This run uses the IHP SG13G2 PDK with a modified .lib file. The gates' delay, capacitance and power values were changed, so the results differ from those of the original IHP SG13G2. The other PDK files (.lef, .gds, wire RC) are unchanged.

===== config.mk =====
export PLATFORM = ihp-sg13g2
export DESIGN_NAME = lcd_ctrl
export DESIGN_NICKNAME = d
export VERILOG_FILES = /design/src/rtl/lcd_pkg.sv /design/src/rtl/lcd_write_phy.sv /design/src/rtl/lcd_ctrl.sv
export SDC_FILE = /design/constraint.sdc
export NUM_CORES = 1
export LEC_CHECK = 0
export ABC_AREA = 1
export BUFFER_PORTS_ARGS = -buffer_cell sg13g2_buf_4
export CORE_AREA = 20 20 121 124
export CTS_CLUSTER_DIAMETER = 100
export DETAILED_ROUTE_END_ITERATION = 7
export DIE_AREA = 0 0 141 144
export HOLD_SLACK_MARGIN = 0.12
export LIB_FILES = /design/modified/sg13g2_stdcell_typ_1p20V_25C.lib
export PLACE_DENSITY = 0.8
export SKIP_CTS_REPAIR_TIMING = 1
export SLEW_MARGIN = 30
export SYNTH_ARGS = -nofsm -noshare
export SYNTH_HDL_FRONTEND = slang
export SYNTH_SLANG_ARGS = --single-unit
export TNS_END_PERCENT = 50

===== constraint.sdc =====
create_clock -name clk -period 2.5 [get_ports clk]
set_input_delay 0.375 -clock clk [delete_from_list [all_inputs] [get_ports clk]]
set_output_delay 0.375 -clock clk [all_outputs]
set_load 0.02 [all_outputs]

===== src/rtl/lcd_pkg.sv =====
// lcd_pkg: HD44780 command bytes, controller/phy state encodings and init-sequence helpers
package lcd_pkg;
  localparam logic [7:0] FUNC_SET   = 8'h38;
  localparam logic [7:0] DISP_ON    = 8'h0C;
  localparam logic [7:0] ENTRY_MODE = 8'h06;
  localparam logic [7:0] CLEAR      = 8'h01;
  localparam logic [7:0] LINE1      = 8'h80;
  localparam logic [7:0] LINE2      = 8'hC0;
  localparam int INIT_LEN = 4;
  typedef enum logic [2:0] {ST_PWR_WAIT, ST_INIT, ST_LINE, ST_CHAR, ST_FINISH, ST_IDLE} state_t;
  typedef enum logic [1:0] {PH_IDLE, PH_PULSE, PH_WAIT} phase_t;
  function automatic logic [7:0] init_cmd(input logic [1:0] idx);
    return idx == 2'd0 ? FUNC_SET : idx == 2'd1 ? DISP_ON : idx == 2'd2 ? ENTRY_MODE : CLEAR;
  endfunction
  function automatic int max3(input int a, input int b, input int c);
    return (a > b ? a : b) > c ? (a > b ? a : b) : c;
  endfunction
endpackage


===== src/rtl/lcd_write_phy.sv =====
// lcd_write_phy: single LCD byte write -- setup, enable pulse, then post-write wait
module lcd_write_phy
  import lcd_pkg::*;
#(
  parameter int E_PULSE_CYC  = 24,
  parameter int CMD_WAIT_CYC = 2500,
  parameter int CLR_WAIT_CYC = 82000
) (
  input  logic       clk,
  input  logic       rst_n,
  input  logic       i_start,
  input  logic       i_rs,
  input  logic [7:0] i_data,
  input  logic       i_long,
  output logic       o_e,
  output logic       o_rs,
  output logic [7:0] o_data,
  output logic       o_ready
);
  localparam int CW = $clog2(max3(E_PULSE_CYC, CMD_WAIT_CYC, CLR_WAIT_CYC) + 1);
  phase_t        r_phase;
  logic [CW-1:0] r_cnt;
  logic          r_rs;
  logic [7:0]    r_data;
  logic          r_long;
  logic [CW-1:0] w_lim;
  logic          w_last;
  logic          w_setup;
  assign w_setup = i_start && r_phase == PH_IDLE;
  assign w_lim   = r_phase == PH_PULSE ? CW'(E_PULSE_CYC - 1) : r_long ? CW'(CLR_WAIT_CYC - 1) : CW'(CMD_WAIT_CYC - 1);
  assign w_last  = r_cnt == w_lim;
  // the setup cycle shows the new byte on the bus (e low) and latches it for the pulse and wait
  assign o_rs    = w_setup ? i_rs : r_rs;
  assign o_data  = w_setup ? i_data : r_data;
  assign o_e     = r_phase == PH_PULSE;
  assign o_ready = r_phase == PH_WAIT && w_last;
  // phase sequencing: latch byte on start, count pulse then wait length
  always_ff @(posedge clk) begin
    if (!rst_n) begin
      r_phase <= PH_IDLE;
      r_cnt   <= '0;
      r_rs    <= 1'b0;
      r_data  <= 8'h00;
      r_long  <= 1'b0;
    end else if (w_setup) begin
      r_phase <= PH_PULSE;
      r_cnt   <= '0;
      r_rs    <= i_rs;
      r_data  <= i_data;
      r_long  <= i_long;
    end else if (r_phase != PH_IDLE) begin
      r_cnt <= w_last ? '0 : r_cnt + CW'(1);
      if (w_last) r_phase <= r_phase == PH_PULSE ? PH_WAIT : PH_IDLE;
    end
  end
endmodule


===== src/rtl/lcd_ctrl.sv =====
// lcd_ctrl: HD44780 init plus 2x16 character redraw sequencer driving the LCD pins
module lcd_ctrl
  import lcd_pkg::*;
#(
  parameter int E_PULSE_CYC  = 24,
  parameter int CMD_WAIT_CYC = 2500,
  parameter int CLR_WAIT_CYC = 82000,
  parameter int PWR_WAIT_CYC = 750000
) (
  input  logic       clk,
  input  logic       rst_n,
  input  logic       refresh,
  output logic [4:0] char_addr,
  input  logic [7:0] char_data,
  output logic       lcd_rs,
  output logic       lcd_rw,
  output logic       lcd_e,
  output logic [7:0] lcd_data,
  output logic       busy,
  output logic       done
);
  localparam int PCW = $clog2(PWR_WAIT_CYC + 1);
  state_t         r_state, w_nstate;
  logic [PCW-1:0] r_pcnt, w_pcnt_nxt;
  logic [1:0]     r_idx, w_idx_nxt;
  logic [4:0]     r_addr, w_addr_nxt;
  logic           r_sent, w_sent_nxt;
  logic           r_pend, w_pend_nxt;
  logic           w_start, w_rs, w_long, w_ready;
  logic [7:0]     w_data;
  assign char_addr = r_addr;
  assign busy      = r_state != ST_IDLE;
  assign lcd_rw    = 1'b0;
  lcd_write_phy #(
    .E_PULSE_CYC (E_PULSE_CYC),
    .CMD_WAIT_CYC(CMD_WAIT_CYC),
    .CLR_WAIT_CYC(CLR_WAIT_CYC)
  ) u_phy (
    .clk    (clk),
    .rst_n  (rst_n),
    .i_start(w_start),
    .i_rs   (w_rs),
    .i_data (w_data),
    .i_long (w_long),
    .o_e    (lcd_e),
    .o_rs   (lcd_rs),
    .o_data (lcd_data),
    .o_ready(w_ready)
  );
  // sequencer registers
  always_ff @(posedge clk) begin
    if (!rst_n) begin
      r_state <= ST_PWR_WAIT;
      r_pcnt  <= '0;
      r_idx   <= 2'd0;
      r_addr  <= 5'd0;
      r_sent  <= 1'b0;
      r_pend  <= 1'b0;
    end else begin
      r_state <= w_nstate;
      r_pcnt  <= w_pcnt_nxt;
      r_idx   <= w_idx_nxt;
      r_addr  <= w_addr_nxt;
      r_sent  <= w_sent_nxt;
      r_pend  <= w_pend_nxt;
    end
  end
  // each byte state issues one write, then advances when the phy reports its wait is over
  always_comb begin
    w_nstate   = r_state;
    w_pcnt_nxt = r_pcnt;
    w_idx_nxt  = r_idx;
    w_addr_nxt = r_addr;
    w_pend_nxt = r_pend || (refresh && r_state != ST_IDLE);
    w_start    = 1'b0;
    w_rs       = 1'b0;
    w_data     = 8'h00;
    done       = 1'b0;
    case (r_state)
      ST_PWR_WAIT: begin
        w_pcnt_nxt = r_pcnt + PCW'(1);
        if (r_pcnt == PCW'(PWR_WAIT_CYC - 1)) w_nstate = ST_INIT;
      end
      ST_INIT: begin
        w_start = !r_sent;
        w_data  = init_cmd(r_idx);
        if (w_ready) begin
          w_idx_nxt = r_idx + 2'd1;
          if (r_idx == 2'(INIT_LEN - 1)) w_nstate = ST_LINE;
        end
      end
      ST_LINE: begin
        w_start = !r_sent;
        w_data  = r_addr[4] ? LINE2 : LINE1;
        if (w_ready) w_nstate = ST_CHAR;
      end
      ST_CHAR: begin
        w_start = !r_sent;
        w_rs    = 1'b1;
        w_data  = char_data;
        if (w_ready) begin
          w_addr_nxt = r_addr == 5'd31 ? r_addr : r_addr + 5'd1;
          w_nstate   = r_addr == 5'd31 ? ST_FINISH : r_addr == 5'd15 ? ST_LINE : ST_CHAR;
        end
      end
      ST_FINISH: begin
        done       = 1'b1;
        w_addr_nxt = 5'd0;
        w_pend_nxt = 1'b0;
        w_nstate   = (r_pend || refresh) ? ST_LINE : ST_IDLE;
      end
      ST_IDLE: w_nstate = refresh ? ST_LINE : ST_IDLE;
      default: w_nstate = ST_PWR_WAIT;
    endcase
    w_long     = !w_rs && w_data == CLEAR;
    w_sent_nxt = w_ready ? 1'b0 : (r_sent || w_start);
  end
endmodule


===== ihp-sg13g2_excerpts/config.mk =====
# Excerpt of ihp-sg13g2/config.mk
# The design's config.mk overrides what is set with ?=.
export DONT_USE_CELLS += \
sg13g2_lgcp_1 \
sg13g2_sighold \
sg13g2_slgcp_1 \
sg13g2_dfrbp_2
export IO_PLACER_V ?= Metal2
export IO_PLACER_H ?= Metal3
export CORE_MARGIN ?= 17.5
export PLACE_DENSITY ?= 0.65
export MIN_ROUTING_LAYER    ?= Metal2
export MAX_ROUTING_LAYER    ?= Metal5

===== ihp-sg13g2_excerpts/tech.lef =====
# Excerpt of ihp-sg13g2/lef/sg13g2_tech.lef
LAYER Metal1
  TYPE ROUTING ;
  DIRECTION HORIZONTAL ;
  PITCH 0.42 ;
  WIDTH 0.16 ;
END Metal1
LAYER Metal2
  TYPE ROUTING ;
  DIRECTION VERTICAL ;
  PITCH 0.48 ;
  WIDTH 0.20 ;
END Metal2
LAYER Metal3
  TYPE ROUTING ;
  DIRECTION HORIZONTAL ;
  PITCH 0.42 ;
  WIDTH 0.20 ;
END Metal3
LAYER Metal4
  TYPE ROUTING ;
  DIRECTION VERTICAL ;
  PITCH 0.48 ;
  WIDTH 0.20 ;
END Metal4
LAYER Metal5
  TYPE ROUTING ;
  DIRECTION HORIZONTAL ;
  PITCH 0.42 ;
  WIDTH 0.20 ;
END Metal5
# Excerpt of ihp-sg13g2/lef/sg13g2_stdcell.lef
SITE CoreSite
  CLASS CORE ;
  SIZE 0.48 BY 3.78 ;
END CoreSite

===== ihp-sg13g2_excerpts/setRC.tcl =====
# Excerpt of ihp-sg13g2/setRC.tcl
# kohm/um and pF/um, for estimates until the routed wires are extracted.
set_layer_rc -layer Metal2 -resistance 2.53519E-03 -capacitance 1.69121E-04
set_layer_rc -layer Metal3 -resistance 1.54329E-03 -capacitance 1.82832E-04
set_layer_rc -layer Metal4 -resistance 6.31424E-04 -capacitance 1.66454E-04
set_layer_rc -layer Metal5 -resistance 6.84051E-04 -capacitance 8.57431E-05
set_wire_rc -signal -resistance 2.07259E-03 -capacitance 1.73072E-04
set_wire_rc -clock -resistance 2.48603E-03 -capacitance 1.44812E-04

===== ihp-sg13g2_excerpts/modified/cells.lib =====
/* modified .lib: these are not the original PDK's values */
/* An excerpt, not the whole library; the values are the modified ones that the flow read. Cells:
   for some kinds of gate, the type with the most total area after synthesis (run 1). Some cells of
   the worst setup path after layout (run 1) are included. Delay tables are given for some arcs of
   that path, cut to the rows and columns near its slews and loads. Of an arc's conditions, only
   those that set its delay on the path are kept. The other tables are samples, cut to their first
   index points. Everything else is left out. */
/* /design/modified/sg13g2_stdcell_typ_1p20V_25C.lib (modified) */
library (sg13g2_stdcell_typ_1p20V_25C) {
  delay_model : table_lookup;
  capacitive_load_unit (1,pf);
  leakage_power_unit : "1pW";
  time_unit : "1ns";
  voltage_unit : "1V";
  nom_voltage : 1.2;
  power_lut_template (POWER_7x7ds1) {
    variable_1 : input_transition_time;
    variable_2 : total_output_net_capacitance;
  }
  lu_table_template (TIMING_DELAY_7x7ds1) {
    variable_1 : input_net_transition;
    variable_2 : total_output_net_capacitance;
  }
  power_lut_template (passive_POWER_7x1ds1) {
    variable_1 : input_transition_time;
  }
  cell (sg13g2_a21oi_1) {
    area : 9.072;
    cell_leakage_power : 141.951;
    pin (Y) {
      direction : "output";
      function : "!((A1*A2)+B1)";
    }
    pin (A1) {
      direction : "input";
      capacitance : 0.00388796;
      rise_capacitance : 0.00385184;
      fall_capacitance : 0.00392408;
    }
    pin (A2) {
      direction : "input";
      capacitance : 0.00393384;
      rise_capacitance : 0.00399361;
      fall_capacitance : 0.00387408;
    }
    pin (B1) {
      direction : "input";
      capacitance : 0.00371299;
      rise_capacitance : 0.00380395;
      fall_capacitance : 0.00362205;
    }
  }
  cell (sg13g2_a221oi_1) {
    area : 14.5152;
    pin (Y) {
      direction : "output";
      function : "!((A1*A2)+(B1*B2)+C1)";
      timing () {
        related_pin : "C1";
        timing_sense : negative_unate;
        timing_type : combinational;
        when : "(A1 * !A2 * !B1 * !B2)";
        cell_fall (TIMING_DELAY_7x7ds1) {
          index_1 ("0.0186, 0.0966, 0.174, 0.3294");
          index_2 ("0.001, 0.0234, 0.039");
          values ( \
            "0.0405676, 0.123999, 0.180194", \
            "0.0813852, 0.199558, 0.260238", \
            "0.103438, 0.256404, 0.327438", \
            "0.132237, 0.342154, 0.432649" \
          );
        }
      }
    }
    pin (A1) {
      direction : "input";
      capacitance : 0.00382685;
      rise_capacitance : 0.00379421;
      fall_capacitance : 0.00385949;
    }
    pin (A2) {
      direction : "input";
      capacitance : 0.00387319;
      rise_capacitance : 0.00393548;
      fall_capacitance : 0.00381091;
    }
    pin (B1) {
      direction : "input";
      capacitance : 0.00377264;
      rise_capacitance : 0.00376191;
      fall_capacitance : 0.00378338;
    }
    pin (B2) {
      direction : "input";
      capacitance : 0.00389656;
      rise_capacitance : 0.00397997;
      fall_capacitance : 0.00381316;
    }
    pin (C1) {
      direction : "input";
      capacitance : 0.00368411;
      rise_capacitance : 0.00378405;
      fall_capacitance : 0.00358417;
    }
  }
  cell (sg13g2_and3_1) {
    area : 12.7008;
    cell_leakage_power : 126.129;
    pin (X) {
      direction : "output";
      function : "(A*B*C)";
      timing () {
        related_pin : "A";
        timing_sense : positive_unate;
        timing_type : combinational;
        cell_rise (TIMING_DELAY_7x7ds1) {
          index_1 ("0.0186, 0.0966, 0.174");
          index_2 ("0.001, 0.0234, 0.039");
          values ( \
            "0.146538, 0.269778, 0.341438", \
            "0.198371, 0.322443, 0.394572", \
            "0.236104, 0.362678, 0.434843" \
          );
        }
      }
    }
    pin (A) {
      direction : "input";
      capacitance : 0.00281465;
      rise_capacitance : 0.00280675;
      fall_capacitance : 0.00282254;
    }
    pin (B) {
      direction : "input";
      capacitance : 0.002791;
      rise_capacitance : 0.00283775;
      fall_capacitance : 0.00274424;
    }
    pin (C) {
      direction : "input";
      capacitance : 0.00279995;
      rise_capacitance : 0.00286004;
      fall_capacitance : 0.00273987;
    }
  }
  cell (sg13g2_buf_1) {
    area : 7.2576;
    cell_leakage_power : 92.6663;
    pin (X) {
      direction : "output";
      function : "A";
      timing () {
        related_pin : "A";
        timing_sense : positive_unate;
        timing_type : combinational;
        cell_fall (TIMING_DELAY_7x7ds1) {
          index_1 ("0.0966, 0.174");
          index_2 ("0.001, 0.0234, 0.039");
          values ( \
            "0.0974487, 0.162035, 0.201877", \
            "0.12018, 0.186349, 0.226315" \
          );
        }
      }
    }
    pin (A) {
      direction : "input";
      capacitance : 0.00294241;
      rise_capacitance : 0.00298055;
      fall_capacitance : 0.00290427;
    }
  }
  cell (sg13g2_dfrbpq_1) {
    area : 48.9888;
    cell_leakage_power : 403.308;
    pin (Q) {
      direction : "output";
      function : "IQ";
    }
    pin (CLK) {
      direction : "input";
      capacitance : 0.00282507;
      rise_capacitance : 0.00302874;
      fall_capacitance : 0.00258746;
      internal_power () {
        rise_power (passive_POWER_7x1ds1) {
          index_1 ("0.0186, 0.0966");
          values ( \
            "0.0113782, 0.0109803" \
          );
        }
      }
    }
    pin (D) {
      direction : "input";
      capacitance : 0.00144801;
      rise_capacitance : 0.00143772;
      fall_capacitance : 0.00145831;
    }
    pin (RESET_B) {
      direction : "input";
      capacitance : 0.00518839;
      rise_capacitance : 0.00519852;
      fall_capacitance : 0.00517995;
    }
    ff (IQ,IQN) {
      clear : "RESET_B'";
      clocked_on : "CLK";
      next_state : "D";
    }
  }
  cell (sg13g2_dfrbpq_2) {
    area : 50.8032;
    pin (Q) {
      direction : "output";
      function : "IQ";
      timing () {
        related_pin : "CLK";
        timing_sense : non_unate;
        timing_type : rising_edge;
        cell_rise (TIMING_DELAY_7x7ds1) {
          index_1 ("0.0186, 0.0966");
          index_2 ("0.001, 0.0468");
          values ( \
            "0.261267, 0.373222", \
            "0.319844, 0.431785" \
          );
        }
      }
    }
    pin (CLK) {
      direction : "input";
      capacitance : 0.00283464;
      rise_capacitance : 0.00303865;
      fall_capacitance : 0.00259662;
    }
    pin (D) {
      direction : "input";
      capacitance : 0.00145175;
      rise_capacitance : 0.0014416;
      fall_capacitance : 0.0014619;
    }
    pin (RESET_B) {
      direction : "input";
      capacitance : 0.00523333;
      rise_capacitance : 0.0052439;
      fall_capacitance : 0.00522453;
    }
    ff (IQ,IQN) {
      clear : "RESET_B'";
      clocked_on : "CLK";
      next_state : "D";
    }
  }
  cell (sg13g2_inv_1) {
    area : 5.4432;
    cell_leakage_power : 39.062;
    pin (Y) {
      direction : "output";
      function : "!(A)";
      internal_power () {
        related_pin : "A";
        rise_power (POWER_7x7ds1) {
          index_1 ("0.0186, 0.0966");
          index_2 ("0.001, 0.0234");
          values ( \
            "0.00156392, 0.00201111", \
            "0.00156346, 0.00176218" \
          );
        }
      }
    }
    pin (A) {
      direction : "input";
      capacitance : 0.00332624;
      rise_capacitance : 0.00338627;
      fall_capacitance : 0.00326622;
    }
  }
  cell (sg13g2_inv_2) {
    area : 7.2576;
    pin (Y) {
      direction : "output";
      function : "!(A)";
      timing () {
        related_pin : "A";
        timing_sense : negative_unate;
        timing_type : combinational;
        cell_fall (TIMING_DELAY_7x7ds1) {
          index_1 ("0.0966, 0.174, 0.3294");
          index_2 ("0.001, 0.0468");
          values ( \
            "0.0554333, 0.189943", \
            "0.0695988, 0.244928", \
            "0.0873711, 0.327039" \
          );
        }
      }
    }
    pin (A) {
      direction : "input";
      capacitance : 0.00658286;
      rise_capacitance : 0.00670062;
      fall_capacitance : 0.00646509;
    }
  }
  cell (sg13g2_nand2_1) {
    area : 7.2576;
    cell_leakage_power : 101.557;
    pin (Y) {
      direction : "output";
      function : "!(A*B)";
    }
    pin (A) {
      direction : "input";
      capacitance : 0.00265506;
      rise_capacitance : 0.00269343;
      fall_capacitance : 0.00261668;
    }
    pin (B) {
      direction : "input";
      capacitance : 0.00273987;
      rise_capacitance : 0.00284835;
      fall_capacitance : 0.00263138;
    }
  }
  cell (sg13g2_nand3_1) {
    area : 9.072;
    pin (Y) {
      direction : "output";
      function : "!(A*B*C)";
      timing () {
        related_pin : "B";
        timing_sense : negative_unate;
        timing_type : combinational;
        cell_fall (TIMING_DELAY_7x7ds1) {
          index_1 ("0.0966, 0.174, 0.3294");
          index_2 ("0.001, 0.0234");
          values ( \
            "0.0959541, 0.269909", \
            "0.116689, 0.308079", \
            "0.144646, 0.373318" \
          );
        }
      }
    }
    pin (A) {
      direction : "input";
      capacitance : 0.00264939;
      rise_capacitance : 0.00268248;
      fall_capacitance : 0.0026163;
    }
    pin (B) {
      direction : "input";
      capacitance : 0.00276873;
      rise_capacitance : 0.00286572;
      fall_capacitance : 0.00267174;
    }
    pin (C) {
      direction : "input";
      capacitance : 0.00274084;
      rise_capacitance : 0.00285223;
      fall_capacitance : 0.00262944;
    }
  }
  cell (sg13g2_nor2_1) {
    area : 7.2576;
    cell_leakage_power : 92.0451;
    pin (Y) {
      direction : "output";
      function : "!(A+B)";
      internal_power () {
        related_pin : "B";
        rise_power (POWER_7x7ds1) {
          index_1 ("0.0186, 0.0966");
          index_2 ("0.001, 0.0234, 0.039");
          values ( \
            "0.00150292, 0.00178403, 0.00178571", \
            "0.00144679, 0.0016136, 0.0016375" \
          );
        }
      }
    }
    pin (A) {
      direction : "input";
      capacitance : 0.0035576;
      rise_capacitance : 0.00352425;
      fall_capacitance : 0.00359094;
    }
    pin (B) {
      direction : "input";
      capacitance : 0.0034153;
      rise_capacitance : 0.00350154;
      fall_capacitance : 0.00332905;
    }
  }
  cell (sg13g2_nor3_1) {
    area : 9.072;
    pin (Y) {
      direction : "output";
      function : "!(A+B+C)";
      timing () {
        related_pin : "C";
        timing_sense : negative_unate;
        timing_type : combinational;
        cell_rise (TIMING_DELAY_7x7ds1) {
          index_1 ("0.0186, 0.0966");
          index_2 ("0.001, 0.0234");
          values ( \
            "0.0560694, 0.261021", \
            "0.0815266, 0.291026" \
          );
        }
      }
    }
    pin (A) {
      direction : "input";
      capacitance : 0.00352285;
      rise_capacitance : 0.00347505;
      fall_capacitance : 0.00357063;
    }
    pin (B) {
      direction : "input";
      capacitance : 0.00353604;
      rise_capacitance : 0.0035248;
      fall_capacitance : 0.0035473;
    }
    pin (C) {
      direction : "input";
      capacitance : 0.00339155;
      rise_capacitance : 0.00348213;
      fall_capacitance : 0.00330097;
    }
  }
  cell (sg13g2_o21ai_1) {
    area : 9.072;
    cell_leakage_power : 115.242;
    pin (Y) {
      direction : "output";
      function : "!((A1+A2)*B1)";
      timing () {
        related_pin : "A1";
        timing_sense : negative_unate;
        timing_type : combinational;
        cell_rise (TIMING_DELAY_7x7ds1) {
          index_1 ("0.0186, 0.0966, 0.174");
          index_2 ("0.001, 0.0234");
          values ( \
            "0.0888992, 0.297424", \
            "0.126813, 0.340523", \
            "0.151466, 0.377407" \
          );
        }
      }
    }
    pin (A1) {
      direction : "input";
      capacitance : 0.00337155;
      rise_capacitance : 0.00346418;
      fall_capacitance : 0.00327892;
    }
    pin (A2) {
      direction : "input";
      capacitance : 0.0033406;
      rise_capacitance : 0.00352754;
      fall_capacitance : 0.00315366;
    }
    pin (B1) {
      direction : "input";
      capacitance : 0.00320963;
      rise_capacitance : 0.00329962;
      fall_capacitance : 0.00311964;
    }
  }
  cell (sg13g2_tiehi) {
    area : 7.2576;
    cell_leakage_power : 51.6788;
    pin (L_HI) {
      direction : "output";
      function : "1";
    }
  }
  cell (sg13g2_xnor2_1) {
    area : 14.5152;
    cell_leakage_power : 142.18;
    pin (Y) {
      direction : "output";
      function : "!(A^B)";
      timing () {
        related_pin : "A";
        timing_sense : non_unate;
        timing_type : combinational;
        cell_rise (TIMING_DELAY_7x7ds1) {
          index_1 ("0.0186, 0.0966, 0.174");
          index_2 ("0.001, 0.0234, 0.039");
          values ( \
            "0.0712589, 0.244204, 0.362015", \
            "0.107339, 0.286344, 0.404631", \
            "0.129752, 0.322741, 0.44205" \
          );
        }
      }
    }
    pin (A) {
      direction : "input";
      capacitance : 0.00584666;
      rise_capacitance : 0.00588118;
      fall_capacitance : 0.00581214;
    }
    pin (B) {
      direction : "input";
      capacitance : 0.00529184;
      rise_capacitance : 0.00531399;
      fall_capacitance : 0.00526969;
    }
  }
}

Results with the modified .lib:
==> After elaboration in Yosys (flattened, before gate mapping) <==
Index checks and enable logic that the tools add are counted.
{ "word_totals": {"register_bits": 61, "latch_bits": 0, "ramBits": 0, "romBits": 0, "in_bits": 11, "output_inout_bits": 18, "elab_cells": 94, "memories": 0} }
{ "op_classes": {"n_addsub": 4, "n_mul": 0, "div_mod_pow": 0, "n_lt_le_gt_ge": 0, "eq_ne": 22, "n_shift": 0, "muxes": 30, "bitwise": 1, "reduce_logical": 25} }
{ "ops": {"columns": ["cell", "n"], "rows": [
  ["two-way mux 17 bit", 3],
  ["two-way mux 3 bit", 9],
  ["one-hot mux 8 bit (3 select lines)", 1],
  ["adder 20 x 1 -> 20 bit, second input constant", 1],
  ["equality test 20 bit, second input constant", 1],
  ["one-hot mux 3 bit (6 select lines)", 1],
  ["adder 17 x 1 -> 17 bit, second input constant", 1],
  ["equality test 17 bit", 1],
  ["!= test 2 bit, second input constant", 6],
  ["two-way mux 5 bit", 2],
  ["one-hot mux 5 bit (2 select lines)", 1],
  ["equality test 8 x 1 -> 1 bit, second input constant", 1],
  ["two-way mux 1 bit", 8],
  ["two-way mux 8 bit", 1],
  ["nonzero test 2 bit", 4],
  ["two-way mux 7 bit", 1],
  ["equality test 2 bit, second input constant", 3],
  ["equality test 3 x 2 -> 1 bit, second input constant", 2],
  ["equality test 3 bit, second input constant", 2],
  ["two-way mux 6 bit", 1],
  ["AND reduction 2 bit", 3],
  ["OR reduction 2 bit", 3],
  ["adder 5 x 1 -> 5 bit, second input constant", 1],
  ["equality test 5 x 4 -> 1 bit, second input constant", 1],
  ["16 further kinds", 24]
]} }

==> Longest topological paths before layout <==
Gate-level depths: netlist (run 1).
{ "depth": {"ltp_word": 7, "ltp_mapped": 14, "mapped_depth_nobuf": 14} }

==> By module <==
A second synthesis (run 1) with hierarchy kept.
{ "unflattened": {"cells_unflattened": 431, "hier_area_um2": 6065.5} }
{ "by_module_without_submodules": {"columns": ["mod", "n_inst", "cells_each", "area_each_um2", "seq_area_each_um2"], "rows": [
  ["lcd_ctrl", 1, 227, 3200.6, 1567.6],
  ["lcd_write_phy", 1, 204, 2864.9, 1420.7]
]} }

==> Worst setup path before layout (run 1) <==
OpenSTA, ideal clock, no wires.
{ "synth_path": {"path_type": "reg-to-reg", "startpoint": "reg u_phy.r_phase[0]", "endpoint": "reg r_addr[3], in the netlist char_addr[3]", "setup_ns": 0.212, "t_arrival_ns": 1.991, "required_time_ns": 2.288, "slack_ns": 0.297, "path_stages_with_launch": 15, "path_buffers": 0, "synth_period_minus_slack_ns": 2.203, "cell_sequence": "dfrbpq_1 > inv_1 > nor2_1 > inv_1 > nand2_1 > nand2_1 > o21ai_1 > nand2_1 > nor2_1 > nand3_1 > nand2_1 > nand2_2 > inv_1 > o21ai_1 > a21oi_1"} }
{ "synth_between": {"elab_chain_len": 6, "word_cells_on_any_way": 7, "cone_classes": "eq/ne (4); mux (1); reduce/logical (2)"} }
{ "synth_lines": {"columns": ["element", "line", "text"], "rows": [
  ["start: declaration", "lcd_write_phy.sv:21", "phase_t r_phase;"],
  ["start signal: assignment", "lcd_write_phy.sv:53", "if (w_last) r_phase <= r_phase == PH_PULSE ? PH_WAIT : PH_IDLE;"],
  ["equality test 2 x 1 -> 1 bit", null, null],
  ["via lcd_e", "lcd_ctrl.sv:17", "output logic lcd_e,"],
  ["two-way mux 17 bit", "lcd_write_phy.sv:30", "assign w_lim = r_phase == PH_PULSE ? CW'(E_PULSE_CYC - 1) : r_long ? CW'(CLR_WAIT_CYC - 1) : CW'(CMD_WAIT_CYC ..."],
  ["equality test 17 bit", "lcd_write_phy.sv:31", "assign w_last = r_cnt == w_lim;"],
  ["logical AND 1 bit", "lcd_write_phy.sv:36", "assign o_ready = r_phase == PH_WAIT && w_last;"],
  ["!= test 2 bit (no line)", null, null],
  ["AND reduction 3 bit (no line)", null, null],
  ["end signal: assignment", "lcd_ctrl.sv:63", "r_addr <= w_addr_nxt;"],
  ["end: declaration", "lcd_ctrl.sv:26", "logic [4:0] r_addr, w_addr_nxt;"]
]} }
The timed path passes the listed nets, and every way through them passes these cells.
A chain may end at the register's enable or synchronous reset.

==> Worst setup path in the final report (run 1) <==
{ "layout_path": {"startpoint": "reg r_state[0]", "endpoint": "out lcd_data[1]"} }
{ "layout_between": {"elab_chain_len": 5, "word_cells_on_any_way": 8, "cone_classes": "eq/ne (3); mux (3); reduce/logical (2)"} }
{ "layout_lines": {"columns": ["element", "line", "text"], "rows": [
  ["start: declaration", "lcd_ctrl.sv:23", "state_t r_state, w_nstate;"],
  ["start signal: assignment", "lcd_ctrl.sv:60", "r_state <= w_nstate;"],
  ["equality test 3 x 2 -> 1 bit / equality test 3 x 1 -> 1 bit (equally long branches)", "lcd_ctrl.sv:79", "case (r_state)"],
  ["OR reduction 3 bit (no line)", null, null],
  ["two-way mux 1 bit", null, null],
  ["logical AND 1 bit", "lcd_write_phy.sv:29", "assign w_setup = i_start && r_phase == PH_IDLE;"],
  ["two-way mux 8 bit *", "lcd_write_phy.sv:34", "assign o_data = w_setup ? i_data : r_data;"],
  ["end: declaration", "lcd_ctrl.sv:18", "output logic [7:0] lcd_data,"]
]} }
Mark *: on every way between the ends. The rest lies on a longest branch, timed or not.

==> Cells and area after synthesis (run 1), for the excerpt's cell types <==
{ "synth_cells_by_type": {"columns": ["lib_cell", "n", "total_area_um2"], "rows": [
  ["dfrbpq_1", 61, 2988.3],
  ["nor2_1", 76, 551.6],
  ["nor3_1", 50, 453.6],
  ["inv_1", 60, 326.6],
  ["nand2_1", 38, 275.8],
  ["a21oi_1", 20, 181.4],
  ["nand3_1", 17, 154.2],
  ["o21ai_1", 16, 145.2],
  ["xnor2_1", 8, 116.1],
  ["buf_1", 8, 58.1],
  ["a221oi_1", 2, 29.0],
  ["and3_1", 1, 12.7],
  ["inv_2", 1, 7.3],
  ["tiehi", 1, 7.3],
  ["other types (13)", 50, 527.8],
  ["total", 409, 5834.9]
]} }

==> Slew, load and delay along the final worst setup path (run 1) <==
Loads are pin plus wire capacitance. Wire resistance can move a delay away from a plain table lookup.
{ "layout_launch": {"path_type": "reg-to-output", "launch_clock_arrival_ns": 0.4193} }
{ "layout_arcs": {"columns": ["lib_cell", "arc", "edges", "input_wire_delay_ns", "input_slew_ns", "fanout", "load_cap_pF", "arc_delay_ns", "t_out_ns"], "rows": [
  ["dfrbpq_2", "CLK -> Q", "rise -> rise", 0.0000, 0.0388, 4, 0.0257, 0.3366, 0.7559],
  ["inv_2", "A -> Y", "rise -> fall", 0.0002, 0.0992, 3, 0.0197, 0.1114, 0.8675],
  ["a21oi_2", "A1 -> Y", "fall -> rise", 0.0002, 0.0807, 2, 0.0085, 0.1387, 1.0063],
  ["nand3_1", "B -> Y", "rise -> fall", 0.0001, 0.1146, 2, 0.0108, 0.1783, 1.1847],
  ["buf_1", "A -> X", "fall -> fall", 0.0001, 0.1401, 2, 0.0149, 0.1508, 1.3356],
  ["nor2_2", "B -> Y", "fall -> rise", 0.0002, 0.0649, 3, 0.0134, 0.0872, 1.4230],
  ["inv_1", "A -> Y", "rise -> fall", 0.0002, 0.0809, 2, 0.0084, 0.0969, 1.5201],
  ["nor3_1", "C -> Y", "fall -> rise", 0.0001, 0.0688, 1, 0.0077, 0.1345, 1.6546],
  ["a221oi_1", "C1 -> Y", "rise -> fall", 0.0001, 0.1410, 2, 0.0078, 0.1362, 1.7910],
  ["inv_1", "A -> Y", "fall -> rise", 0.0000, 0.1529, 1, 0.0071, 0.1222, 1.9133],
  ["buf_4", "A -> X", "rise -> rise", 0.0001, 0.0953, 1, 0.0242, 0.1494, 2.0627]
]} }
{ "layout_path_end": {"t_arrival_ns": 2.0631, "required_time_ns": 2.1250, "slack_ns": 0.0619} }

Results with the modified .lib:
==> results by group, run 1 <==
GRT
  • Number of global-route vias before repair: between 2000 and 3000
  • First-pass GRT wire length: between 15000 and 20000 µm
  • Initial antenna violation count: 0
  • Total GRT Usage: 6.87%
  • Largest net degree at the start of global routing: 17
  • GR Overflow Total: 0

Clocking
  • Total CTS buffers: 17
  • H-tree depth: 4
  • Reg clk slew, reported paths: 0.04 ns
  • CTS Sinks: 61
  • CTS tree: done
  • Clk buf depth: 2
  • Root Buffer: buf_4
  • Clock Latency Late Sink: 0.42 ns

Route
  • Metal3 WL: between 3000 and 4000 µm
  • Drt initial violations: ~170
  • Wire length on Metal2: 5590 µm
  • WL/cell: 18.3 µm
  • Post-route DRC: 0
  • Vias per std cell: 5.46
  • Routed wire length: 9740 µm
  • Metal4 WL: 349 µm
  • Post-route ant nets: 0
  • Drt first pass iters: 4
  • Total vias in the final route: 2899

Final layout
  • Commonest non-fill, non-tap cell in the layout: nor2_1
  • Finished Layout Cells: 531
  • Most frequent cells in the layout: nor2_1 (73), tiehi (61), dfrbpq_1 (58), inv_1 (56), nor3_1 (49)
  • Synth-to-layout area growth: 23.9%
  • Share of layout cells above drive strength 1: 13.4%
  • Final instance area: 0.00723 mm²
  • Final net count: 541
  • Ant. Diodes: 0

Yosys
  • Simple-gate share of the synthesized area: 32.2%
  • Xor-xnor portion of the synthesized cell area: 1.99%
  • Top post-synthesis cells by area: dfrbpq_1 (51%), nor2_1 (9.5%), nor3_1 (7.8%), inv_1 (5.6%), nand2_1 (4.7%)
  • Compound-Gate Fraction of Synth Area: about 7.6%
  • Post-Syn Area: 0.00584 mm²
  • YS warnings: 1
  • Seq/Total Area, Yosys: 51.2%
  • Synth cell types: 27
  • Main combinational cell family by area after synthesis: simple AND/OR/NAND/NOR gates
  • Seq cells post-synth: 61
  • Syn avg cell area: 14.3 µm²
  • Cells after Synth: between 400 and 500
  • Area leader, netlist: dfrbpq_1
  • Post-synthesis mux area share: 0%
  • Synth top area share: about half

STA
  • RSZ-0062 raised after global routing: yes
  • Hold WS: 0.190 ns
  • Pin slew with the least headroom to its limit: 0.291 ns
  • Final max-slew violation count: 0
  • Final worst path period share: 97.5%
  • Min cycle time layout: ~2.4 ns
  • Clock Skew: around 0.0033 ns
  • Slew HR: 88.4%
  • Final setup fails: 0
  • Max-fanout violation count: 1
  • Max Freq: 410 MHz
  • Hold Vio Cnt, Final: 0

Pwr
  • Worst IR drop on VDD: 3.24 mV
  • Internal: 1.94 mW
  • Combinational Power Share: between 15 and 20%
  • Tot Pwr: 2.53 mW
  • Seq pwr share: between 50% and 60%
  • PwrDens: roughly 350 mW/mm²
  • NetSw: about 0.59 mW
  • Sw frac: around a quarter
  • Clock network fraction of total power: 26.7%
  • Leak Pwr: 187 nW

Die
  • Initial Util: 58.9%
  • Ports: 29
  • Die W: 141 µm
  • Die Y: approximately 140 µm
  • CORE AREA: 0.00991 mm²
  • # rows: 26
  • Tapcells: 0
  • Die Area: 0.0203 mm²

Worst setup path
  • Crit-path max FO: 4
  • WS Path Type: register to primary output
  • FF-to-FF path depth: 12
  • Crit end category: primary output
  • Reg2Reg Setup Slack: between 0.1 and 0.15 ns
  • CP required: ~2.1 ns
  • Reg2reg start: r_state[2]$_SDFFE_PN0P_
  • Crit start category: register
  • R2r endpoint: r_pcnt[19]$_SDFFE_PN0P_
  • Worst EP arrival: 2.06 ns

Place
  • RD Place Congestion: approximately 0.46
  • Post-DP Area: between 0.006 and 0.007 mm²
  • Post-DP HPWL: 7480 µm
  • # placed instances: between 500 and 600
  • IO Port Bufs: 27

Worst hold path
  • Worst Hold Launch: rst_n
  • Cell count of the worst hold path: 3
  • Worst Hold Endpoint: r_pcnt[18]$_SDFFE_PN0P_
  • Type of the tightest min-delay check: input port to register

Run status
  • Violations in the final reports: max-fanout violations
  • Outcome: finished, violations left

Job
  • Total of max-cap violations: 0
[cells in the mapped netlist]
cell	instances
nand3_1	17
nand2_2	3
tiehi	1
nor2b_1	15
nand2_1	38
nand4_1	7
and2_1	1
and3_1	1
inv_2	1
buf_1	8
nand2b_2	1
nor2_1	76
a221oi_1	2
nand3b_1	1
nor2_2	2
nand2b_1	5
a22oi_1	6
a21oi_1	20
xnor2_1	8
dfrbpq_1	61
nor4_1	3
o21ai_1	16
nor3_2	3
inv_1	60
a21o_1	2
nor3_1	50
tielo	1
[critical path: stages, from the launching register on]
cell	delay [ns]
dfrbpq_2	0.34
inv_2	0.11
a21oi_2	0.14
nand3_1	0.18
buf_1	0.15
nor2_2	0.09
inv_1	0.10
nor3_1	0.13
a221oi_1	0.14
inv_1	0.12
buf_4	0.15
[kinds of logic (layout without fill, tap and decap cells)]
family / count (synthesis) / after routing
and+or+nand+nor: 223 / 223
xor gates and xnor gates: 8 / 8
buffers and inverters: 69 / 131
DFF: 61 / 61
AOI/OAI and AO/OA: 46 / 46
other: 2 / 62
[metrics by stage]
step                util (%)  TNS (ns)  worst slack (ns)
global route            73.0    -0.323           -0.0932
global placement        68.0         0            0.0900
floorplan                  -         0             0.297
CTS                     72.2     -2.27            -0.337
detailed placement      68.0         0            0.0646
finish                  73.0         0            0.0619
[how the worst max path moves through the flow]
stage                                        startpoint                           end  cells past startpoint
after floorplan           u_phy.r_phase[0]$_SDFFE_PN0P_     char_addr[3]$_SDFFE_PN0P_                     14
after global placement          r_state[0]$_SDFFE_PN0P_   u_phy.r_cnt[1]$_SDFFE_PP0P_                      9
after detailed placement        r_state[0]$_SDFFE_PN0P_  u_phy.r_cnt[12]$_SDFFE_PP0P_                      9
after CTS                       r_state[0]$_SDFFE_PN0P_                   lcd_data[6]                      7
after global routing            r_state[2]$_SDFFE_PN0P_       r_pcnt[19]$_SDFFE_PN0P_                     12
final                           r_state[0]$_SDFFE_PN0P_                   lcd_data[1]                     10
[metal layers]
metal	share of wire [%]	global-route usage, %
Metal2	57	18.5
Metal3	39	9.96
Metal4	3.6	0
Metal5	0	0
[cell type report]
class / instances / area, µm²
repair buffers: 50 / 566
tie cells: 62 / 450
clock buffers: 20 / 414
fillers: 447 / 2670
multi-input cells: 277 / 2470
flip-flops and latches: 61 / 2990
inverters: 61 / 341
[power groups by stage]
stage	registers, mW	clock network (mW)	logic, mW
after floorplan	1.48	0	0.235
after global placement	1.48	0	0.349
after detailed placement	1.48	0	0.357
after CTS	1.46	0.693	0.358
after global routing	1.47	0.735	0.428
final	1.47	0.674	0.386
[sequential cells by signal, summed over array words and instances, names as in the netlist]
signal	count
r_pcnt	20
u_phy.r_cnt	17
char_addr	5
r_state	3
u_phy.r_phase	2
u_phy.r_long	1
r_sent	1
u_phy.r_rs	1
u_phy.r_data	8
r_idx	2
r_pend	1
No activity file was read; power rests on OpenSTA's default activity.
==> run 2: changes to the inputs <==
--- a/config.mk
+++ b/config.mk
@@ -7,10 +7,10 @@
 export LEC_CHECK = 0
 export ABC_AREA = 1
 export BUFFER_PORTS_ARGS = -buffer_cell sg13g2_buf_4
-export CORE_AREA = 20 20 121 124
+export CORE_AREA = 18 18 119 122
 export CTS_CLUSTER_DIAMETER = 100
 export DETAILED_ROUTE_END_ITERATION = 7
-export DIE_AREA = 0 0 141 144
+export DIE_AREA = 0 0 137 140
 export HOLD_SLACK_MARGIN = 0.12
 export LIB_FILES = /design/modified/sg13g2_stdcell_typ_1p20V_25C.lib
 export PLACE_DENSITY = 0.8
Results with the modified .lib:
==> results by group, run 2 (synthesis gave the netlist of run 1 again) <==
Route
  • Post-route ant nets: 0 (unchanged)
  • Total vias in the final route: 2885 (-0.48%)
  • Vias per std cell: 5.31 (-2.7%)
  • Routed wire length: 10000 µm (+2.9%)
  • WL/cell: 18.4 µm (+0.58%)
  • Post-route DRC: 0 (unchanged)
  • Drt initial violations: 187 (+12%)
  • Drt first pass iters: 4 (unchanged)

STA
  • Final worst path period share: 96.4% (-1.1 points)
  • Max-fanout violation count: 1 (unchanged)
  • Min cycle time layout: 2.41 ns (-0.0280 ns)
  • Final setup fails: 0 (unchanged)
  • RSZ-0062 raised after global routing: yes
  • Final max-slew violation count: 0 (unchanged)
  • Max Freq: 415 MHz (+1.2%)
  • Hold Vio Cnt, Final: 0 (unchanged)
  • Hold WS: 0.162 ns (-0.0282 ns)
  • Clock Skew: 0.00390 ns (+0.000619 ns)
  • Setup TNS Final: 0 ns (unchanged)
  • Slew HR: 85.9% (-2.5 points)
  • Pin slew with the least headroom to its limit: 0.355 ns (+0.0632 ns)

Die
  • Die Y: 140 µm (-2.8%)
  • # rows: 27 (+3.8%)
  • CORE AREA: 0.0102 mm² (+3.4%)
  • Ports: 29 (unchanged)
  • Tapcells: 0 (unchanged)
  • Initial Util: 57.0% (-1.9 points)
  • Die Area: 0.0192 mm² (-5.5%)
  • Die W: 137 µm (-2.8%)

Run status
  • Outcome: finished, violations left
  • Violations in the final reports: max-fanout violations

Final layout
  • Largest registers: r_pcnt: 20 flops, u_phy.r_cnt: 17 flops, u_phy.r_data: 8 flops
  • Core Util, Final: 71.9% (-1.1 points)
  • Final instance area: 0.00736 mm² (+1.8%)
  • Commonest non-fill, non-tap cell in the layout: nor2_1
  • Top reg by flops: r_pcnt
  • Max FFs per register: 20 (unchanged)
  • Most frequent cells in the layout: nor2_1 (73), tiehi (61), dfrbpq_1 (59), inv_1 (53), nor3_1 (49)
  • Ant. Diodes: 0 (unchanged)
  • Share of layout cells above drive strength 1: 13.8% (+0.44 points)
  • Final net count: 553 (+2.2%)
  • Synth-to-layout area growth: 26.2%
  • Finished Layout Cells: 543 (+2.3%)

Worst setup path
  • CP required: 2.75 ns (+0.63 ns)
  • Crit start category: register
  • Worst EP arrival: 2.66 ns (+0.60 ns)
  • WS Path Type: register to register
  • Crit-path max FO: 5 (+1)
  • Crit end category: register
  • FF-to-FF path depth: 13 (+1)

Clocking
  • Root Buffer: buf_4
  • Clock Latency Late Sink: 0.43 ns (about the same)
  • CTS tree: done
  • Clk buf depth: 2 (unchanged)
  • H-tree depth: 4 (unchanged)
  • CTS Sinks: 61 (unchanged)
  • Total CTS buffers: 17 (unchanged)
  • Reg clk slew, reported paths: 0.04 ns (about the same)

Place
  • Post-DP HPWL: 7530 µm (+0.69%)
  • IO Port Bufs: 27 (unchanged)
  • # placed instances: 505 (-0.20%)
  • Post-DP Area: 0.00673 mm² (-0.13%)
  • RD Place Congestion: 0.495 (+6.7%)

GRT
  • Largest net degree at the start of global routing: 17 (unchanged)
  • Number of global-route vias before repair: 2794 (-0.43%)
  • GR Overflow Total: 0 (unchanged)
  • First-pass GRT wire length: 16100 µm (-0.40%)
  • Initial antenna violation count: 0 (unchanged)
  • Total GRT Usage: 7.35% (+0.48 points)

Worst hold path
  • Cell count of the worst hold path: 3 (unchanged)
  • Type of the tightest min-delay check: input port to register

Pwr
  • PwrDens: 351 mW/mm² (+0.52%)
  • Leak Pwr: 193 nW (+2.8%)
  • Worst IR drop on VDD: 3.52 mV (+8.7%)

Job
  • Total of max-cap violations: 0 (unchanged)
==> run 2: cell count changes in the layout (fill, tap and decap cells not counted), moves of 2 or more <==
| cell | delta |
|---|---|
| buf_4 | +3 |
| buf_1 | +10 |
| inv_2 | +2 |
| buf_2 | -2 |
| inv_1 | -3 |
==> run 2: path summary, 6_finish.rpt <==
check	startpoint	end	slack [ns]
worst max-delay path	r_state[2]$_SDFFE_PN0P_	r_pcnt[19]$_SDFFE_PN0P_	0.09
worst min-delay path	rst_n	r_pcnt[19]$_SDFFE_PN0P_	0.16
worst max register to register	r_state[2]$_SDFFE_PN0P_	r_pcnt[19]$_SDFFE_PN0P_	0.09
worst min register to register	r_pcnt[2]$_SDFFE_PN0P_	r_pcnt[2]$_SDFFE_PN0P_	0.45
==> run 2: area by class of cell <==
type | instances | area (µm²)
clock buffers | 20 | 414
fillers | 506 | 2880
inverters | 61 | 350
multi-input cells | 277 | 2470
flip-flops and latches | 61 | 2990
tie cells | 62 | 450
repair buffers | 62 | 688
==> run 2: metal layers <==
layer / GRT usage, % / vias up / wire length [µm]
Metal1: - / 1580 / -
Metal2: 20.5 / 1256 / 5760
Metal3: 10.4 / 49 / 3970
Metal4: 0 / 0 / 283
Metal5: 0 / - / 0
==> run 2: worst max-delay path: stages (launching register included) <==
cell and delay [ns]:
dfrbpq_2 0.34, nor2_2 0.12, nand2_2 0.12, nor2_2 0.12, nand4_1 0.26, nor3_2 0.17, nand3_1 0.24, nor3_2 0.17
nand3_1 0.13, buf_2 0.14, nor3_2 0.17, nand2_2 0.13, nand2b_2 0.05, nor2b_1 0.09
==> run 2: power by group <==
group	internal [mW]	switching (mW)
registers	1.44	0.0284
clock network	0.383	0.303
logic	0.144	0.288
==> run 2: metrics by stage <==
stage                     setup slack [ns]  total power [mW]
after floorplan                      0.297              1.72
after global placement               0.156              1.83
after detailed placement            0.0602              1.84
after CTS                           -0.277              2.52
after global routing               -0.0578              2.70
final                               0.0900              2.59
==> run 3: changes to the inputs <==
--- a/config.mk
+++ b/config.mk
@@ -7,13 +7,12 @@
 export LEC_CHECK = 0
 export ABC_AREA = 1
 export BUFFER_PORTS_ARGS = -buffer_cell sg13g2_buf_4
-export CORE_AREA = 18 18 119 122
+export CORE_AREA = 18 18 135 138
 export CTS_CLUSTER_DIAMETER = 100
 export DETAILED_ROUTE_END_ITERATION = 7
-export DIE_AREA = 0 0 137 140
+export DIE_AREA = 0 0 153 156
 export HOLD_SLACK_MARGIN = 0.12
 export LIB_FILES = /design/modified/sg13g2_stdcell_typ_1p20V_25C.lib
-export PLACE_DENSITY = 0.8
 export SKIP_CTS_REPAIR_TIMING = 1
 export SLEW_MARGIN = 30
 export SYNTH_ARGS = -nofsm -noshare
Results with the modified .lib:
==> results by group, run 3 (synthesis gave the netlist of run 1 again) <==
Worst setup path
  • Reg2reg start: r_state[2]$_SDFFE_PN0P_
  • Crit-path max FO: 7 (+2)
  • Crit start category: register
  • Critical Path Start: r_state[0]$_SDFFE_PN0P_
  • Worst EP arrival: 2.05 ns (-0.61 ns)
  • Reg2Reg Setup Slack: 0.19 ns (+0.10 ns)
  • Crit end category: primary output
  • R2r endpoint: r_pcnt[19]$_SDFFE_PN0P_
  • WS Path Type: register to primary output
  • CP required: 2.12 ns (-0.63 ns)
  • FF-to-FF path depth: 13 (unchanged)

Die
  • Tapcells: 0 (unchanged)
  • # rows: 31 (+15%)
  • CORE AREA: 0.0137 mm² (+33%)
  • Ports: 29 (unchanged)
  • Die Area: 0.0239 mm² (+24%)
  • Die W: 153 µm (+12%)
  • Die Y: 156 µm (+11%)
  • Initial Util: 42.7% (-14 points)

Final layout
  • Top reg by flops: r_pcnt
  • Most frequent cells in the layout: nor2_1 (71), tiehi (61), dfrbpq_1 (59), inv_1 (54), nor3_1 (50)
  • Synth-to-layout area growth: 25.1%
  • Share of layout cells above drive strength 1: 14.1% (+0.31 points)
  • Max FFs per register: 20 (unchanged)
  • Finished Layout Cells: 538 (-0.92%)
  • Ant. Diodes: 0 (unchanged)
  • Largest registers: r_pcnt: 20 flops, u_phy.r_cnt: 17 flops, u_phy.r_data: 8 flops
  • Commonest non-fill, non-tap cell in the layout: nor2_1
  • Final net count: 548 (-0.90%)

STA
  • Final max-slew violation count: 0 (unchanged)
  • RSZ-0062 raised after global routing: yes
  • Slew HR: 82.8% (-3.0 points)
  • Max-fanout violation count: 1 (unchanged)
  • Max Freq: 412 MHz (-0.62%)
  • Setup TNS Final: 0 ns (unchanged)
  • Min cycle time layout: 2.42 ns (+0.0149 ns)
  • Final worst path period share: 97.0% (+0.60 points)
  • Pin slew with the least headroom to its limit: 0.431 ns (+0.0760 ns)
  • Hold Vio Cnt, Final: 0 (unchanged)
  • Final setup fails: 0 (unchanged)
  • Clock Skew: 0.0139 ns (+0.00996 ns)

Place
  • RD Place Congestion: 0.474 (-4.3%)
  • # placed instances: 509 (+0.79%)
  • IO Port Bufs: 27 (unchanged)
  • Post-DP HPWL: 7830 µm (+3.9%)

Pwr
  • Internal: 1.95 mW (-1.0%)
  • Tot Pwr: 2.55 mW (-1.2%)
  • Sw frac: 23.8% (-0.16 points)
  • Worst IR drop on VDD: 4.86 mV (+38%)
  • Leak Pwr: 379 nW (+97%)
  • Seq pwr share: 57.7% (+0.9 points)
  • NetSw: 0.607 mW (-1.9%)
  • Combinational Power Share: 15.6% (-1.1 points)
  • Clock network fraction of total power: 26.7% (+0.2 points)
  • PwrDens: 350 mW/mm² (-0.37%)

Route
  • Post-route ant nets: 0 (unchanged)
  • Drt initial violations: 135 (-28%)
  • Drt first pass iters: 5 (+1)
  • Post-route DRC: 0 (unchanged)
  • Vias per std cell: 5.31 (about the same)
  • WL/cell: 18.6 µm (+0.77%)
  • Routed wire length: 10000 µm (-0.16%)
  • Total vias in the final route: 2858 (-0.94%)

Clocking
  • Root Buffer: buf_4
  • Clock Latency Late Sink: 0.43 ns (about the same)
  • H-tree depth: 4 (unchanged)
  • CTS tree: done
  • Total CTS buffers: 17 (unchanged)
  • CTS Sinks: 61 (unchanged)
  • Reg clk slew, reported paths: 0.04 ns (about the same)
  • Clk buf depth: 2 (unchanged)

GRT
  • Largest net degree at the start of global routing: 17 (unchanged)
  • Number of global-route vias before repair: 2827 (+1.2%)
  • Total GRT Usage: 5.91% (-1.4 points)
  • First-pass GRT wire length: 16300 µm (+1.5%)
  • GR Overflow Total: 0 (unchanged)
  • Initial antenna violation count: 0 (unchanged)

Job
  • Total of max-cap violations: 0 (unchanged)

Worst hold path
  • Cell count of the worst hold path: 3 (unchanged)
  • Worst Hold Launch: rst_n
  • Worst Hold Endpoint: r_pcnt[19]$_SDFFE_PN0P_
  • Type of the tightest min-delay check: input port to register

Run status
  • Violations in the final reports: max-fanout violations
  • Outcome: finished, violations left
-- run 3: layer usage --
layer | vias up | global-route usage, % | wire length (µm)
Metal2 | 1245 | 16.2 | 6020
Metal1 | 1569 | - | -
Metal5 | - | 0 | 0
Metal4 | 0 | 0 | 191
Metal3 | 44 | 8.51 | 3780
-- run 3: how the worst max path moves through the flow --
stage          slack [ns]                        end  cells past startpoint
2_1_floorplan        0.30  char_addr[3]$_SDFFE_PN0P_                     14
3_3_place_gp         0.23    r_pcnt[19]$_SDFFE_PN0P_                     12
3_5_place_dp         0.07    r_state[0]$_SDFFE_PN0P_                     13
4_1_cts             -0.28                lcd_data[2]                      7
5_1_grt             -0.07    r_pcnt[19]$_SDFFE_PN0P_                     13
6_report             0.08                lcd_data[6]                      9
-- run 3: critical path, stage by stage (launching register included) --
cell	delay, ns
dfrbpq_2	0.36
inv_4	0.08
a21oi_2	0.13
nand3_1	0.14
buf_2	0.15
buf_2	0.11
nor2_2	0.14
a22oi_1	0.15
o21ai_1	0.16
buf_4	0.20
-- run 3: area by class of cell --
type | instances | area (µm²)
Clock buffer | 20 | 414
Fill cell | 807 | 6370
Inverter | 61 | 352
Multi-Input combinational cell | 277 | 2470
Sequential cell | 61 | 2990
Tie cell | 62 | 450
Timing Repair Buffer | 57 | 621
-- run 3: power by group through the flow --
stage / combinational (mW) / sequential, mW / clock (mW)
2_1_floorplan: 0.235 / 1.48 / 0
3_3_place_gp: 0.350 / 1.48 / 0
3_5_place_dp: 0.355 / 1.49 / 0
4_1_cts: 0.355 / 1.47 / 0.694
5_1_grt: 0.449 / 1.48 / 0.739
6_report: 0.399 / 1.47 / 0.682
-- run 3: per-stage QoR --
stage | hold WS, ns | util (%) | cell area [µm²] | worst slack (ns)
6_report | 0.184 | 53.4 | 7300 | 0.0750
5_1_grt | 0.162 | 53.4 | 7300 | -0.0737
4_1_cts | 0.175 | 52.5 | 7170 | -0.275
3_5_place_dp | 0.424 | 49.4 | 6760 | 0.0718
3_3_place_gp | 0.424 | 49.4 | 6760 | 0.232
2_1_floorplan | 0.409 | - | 6270 | 0.297
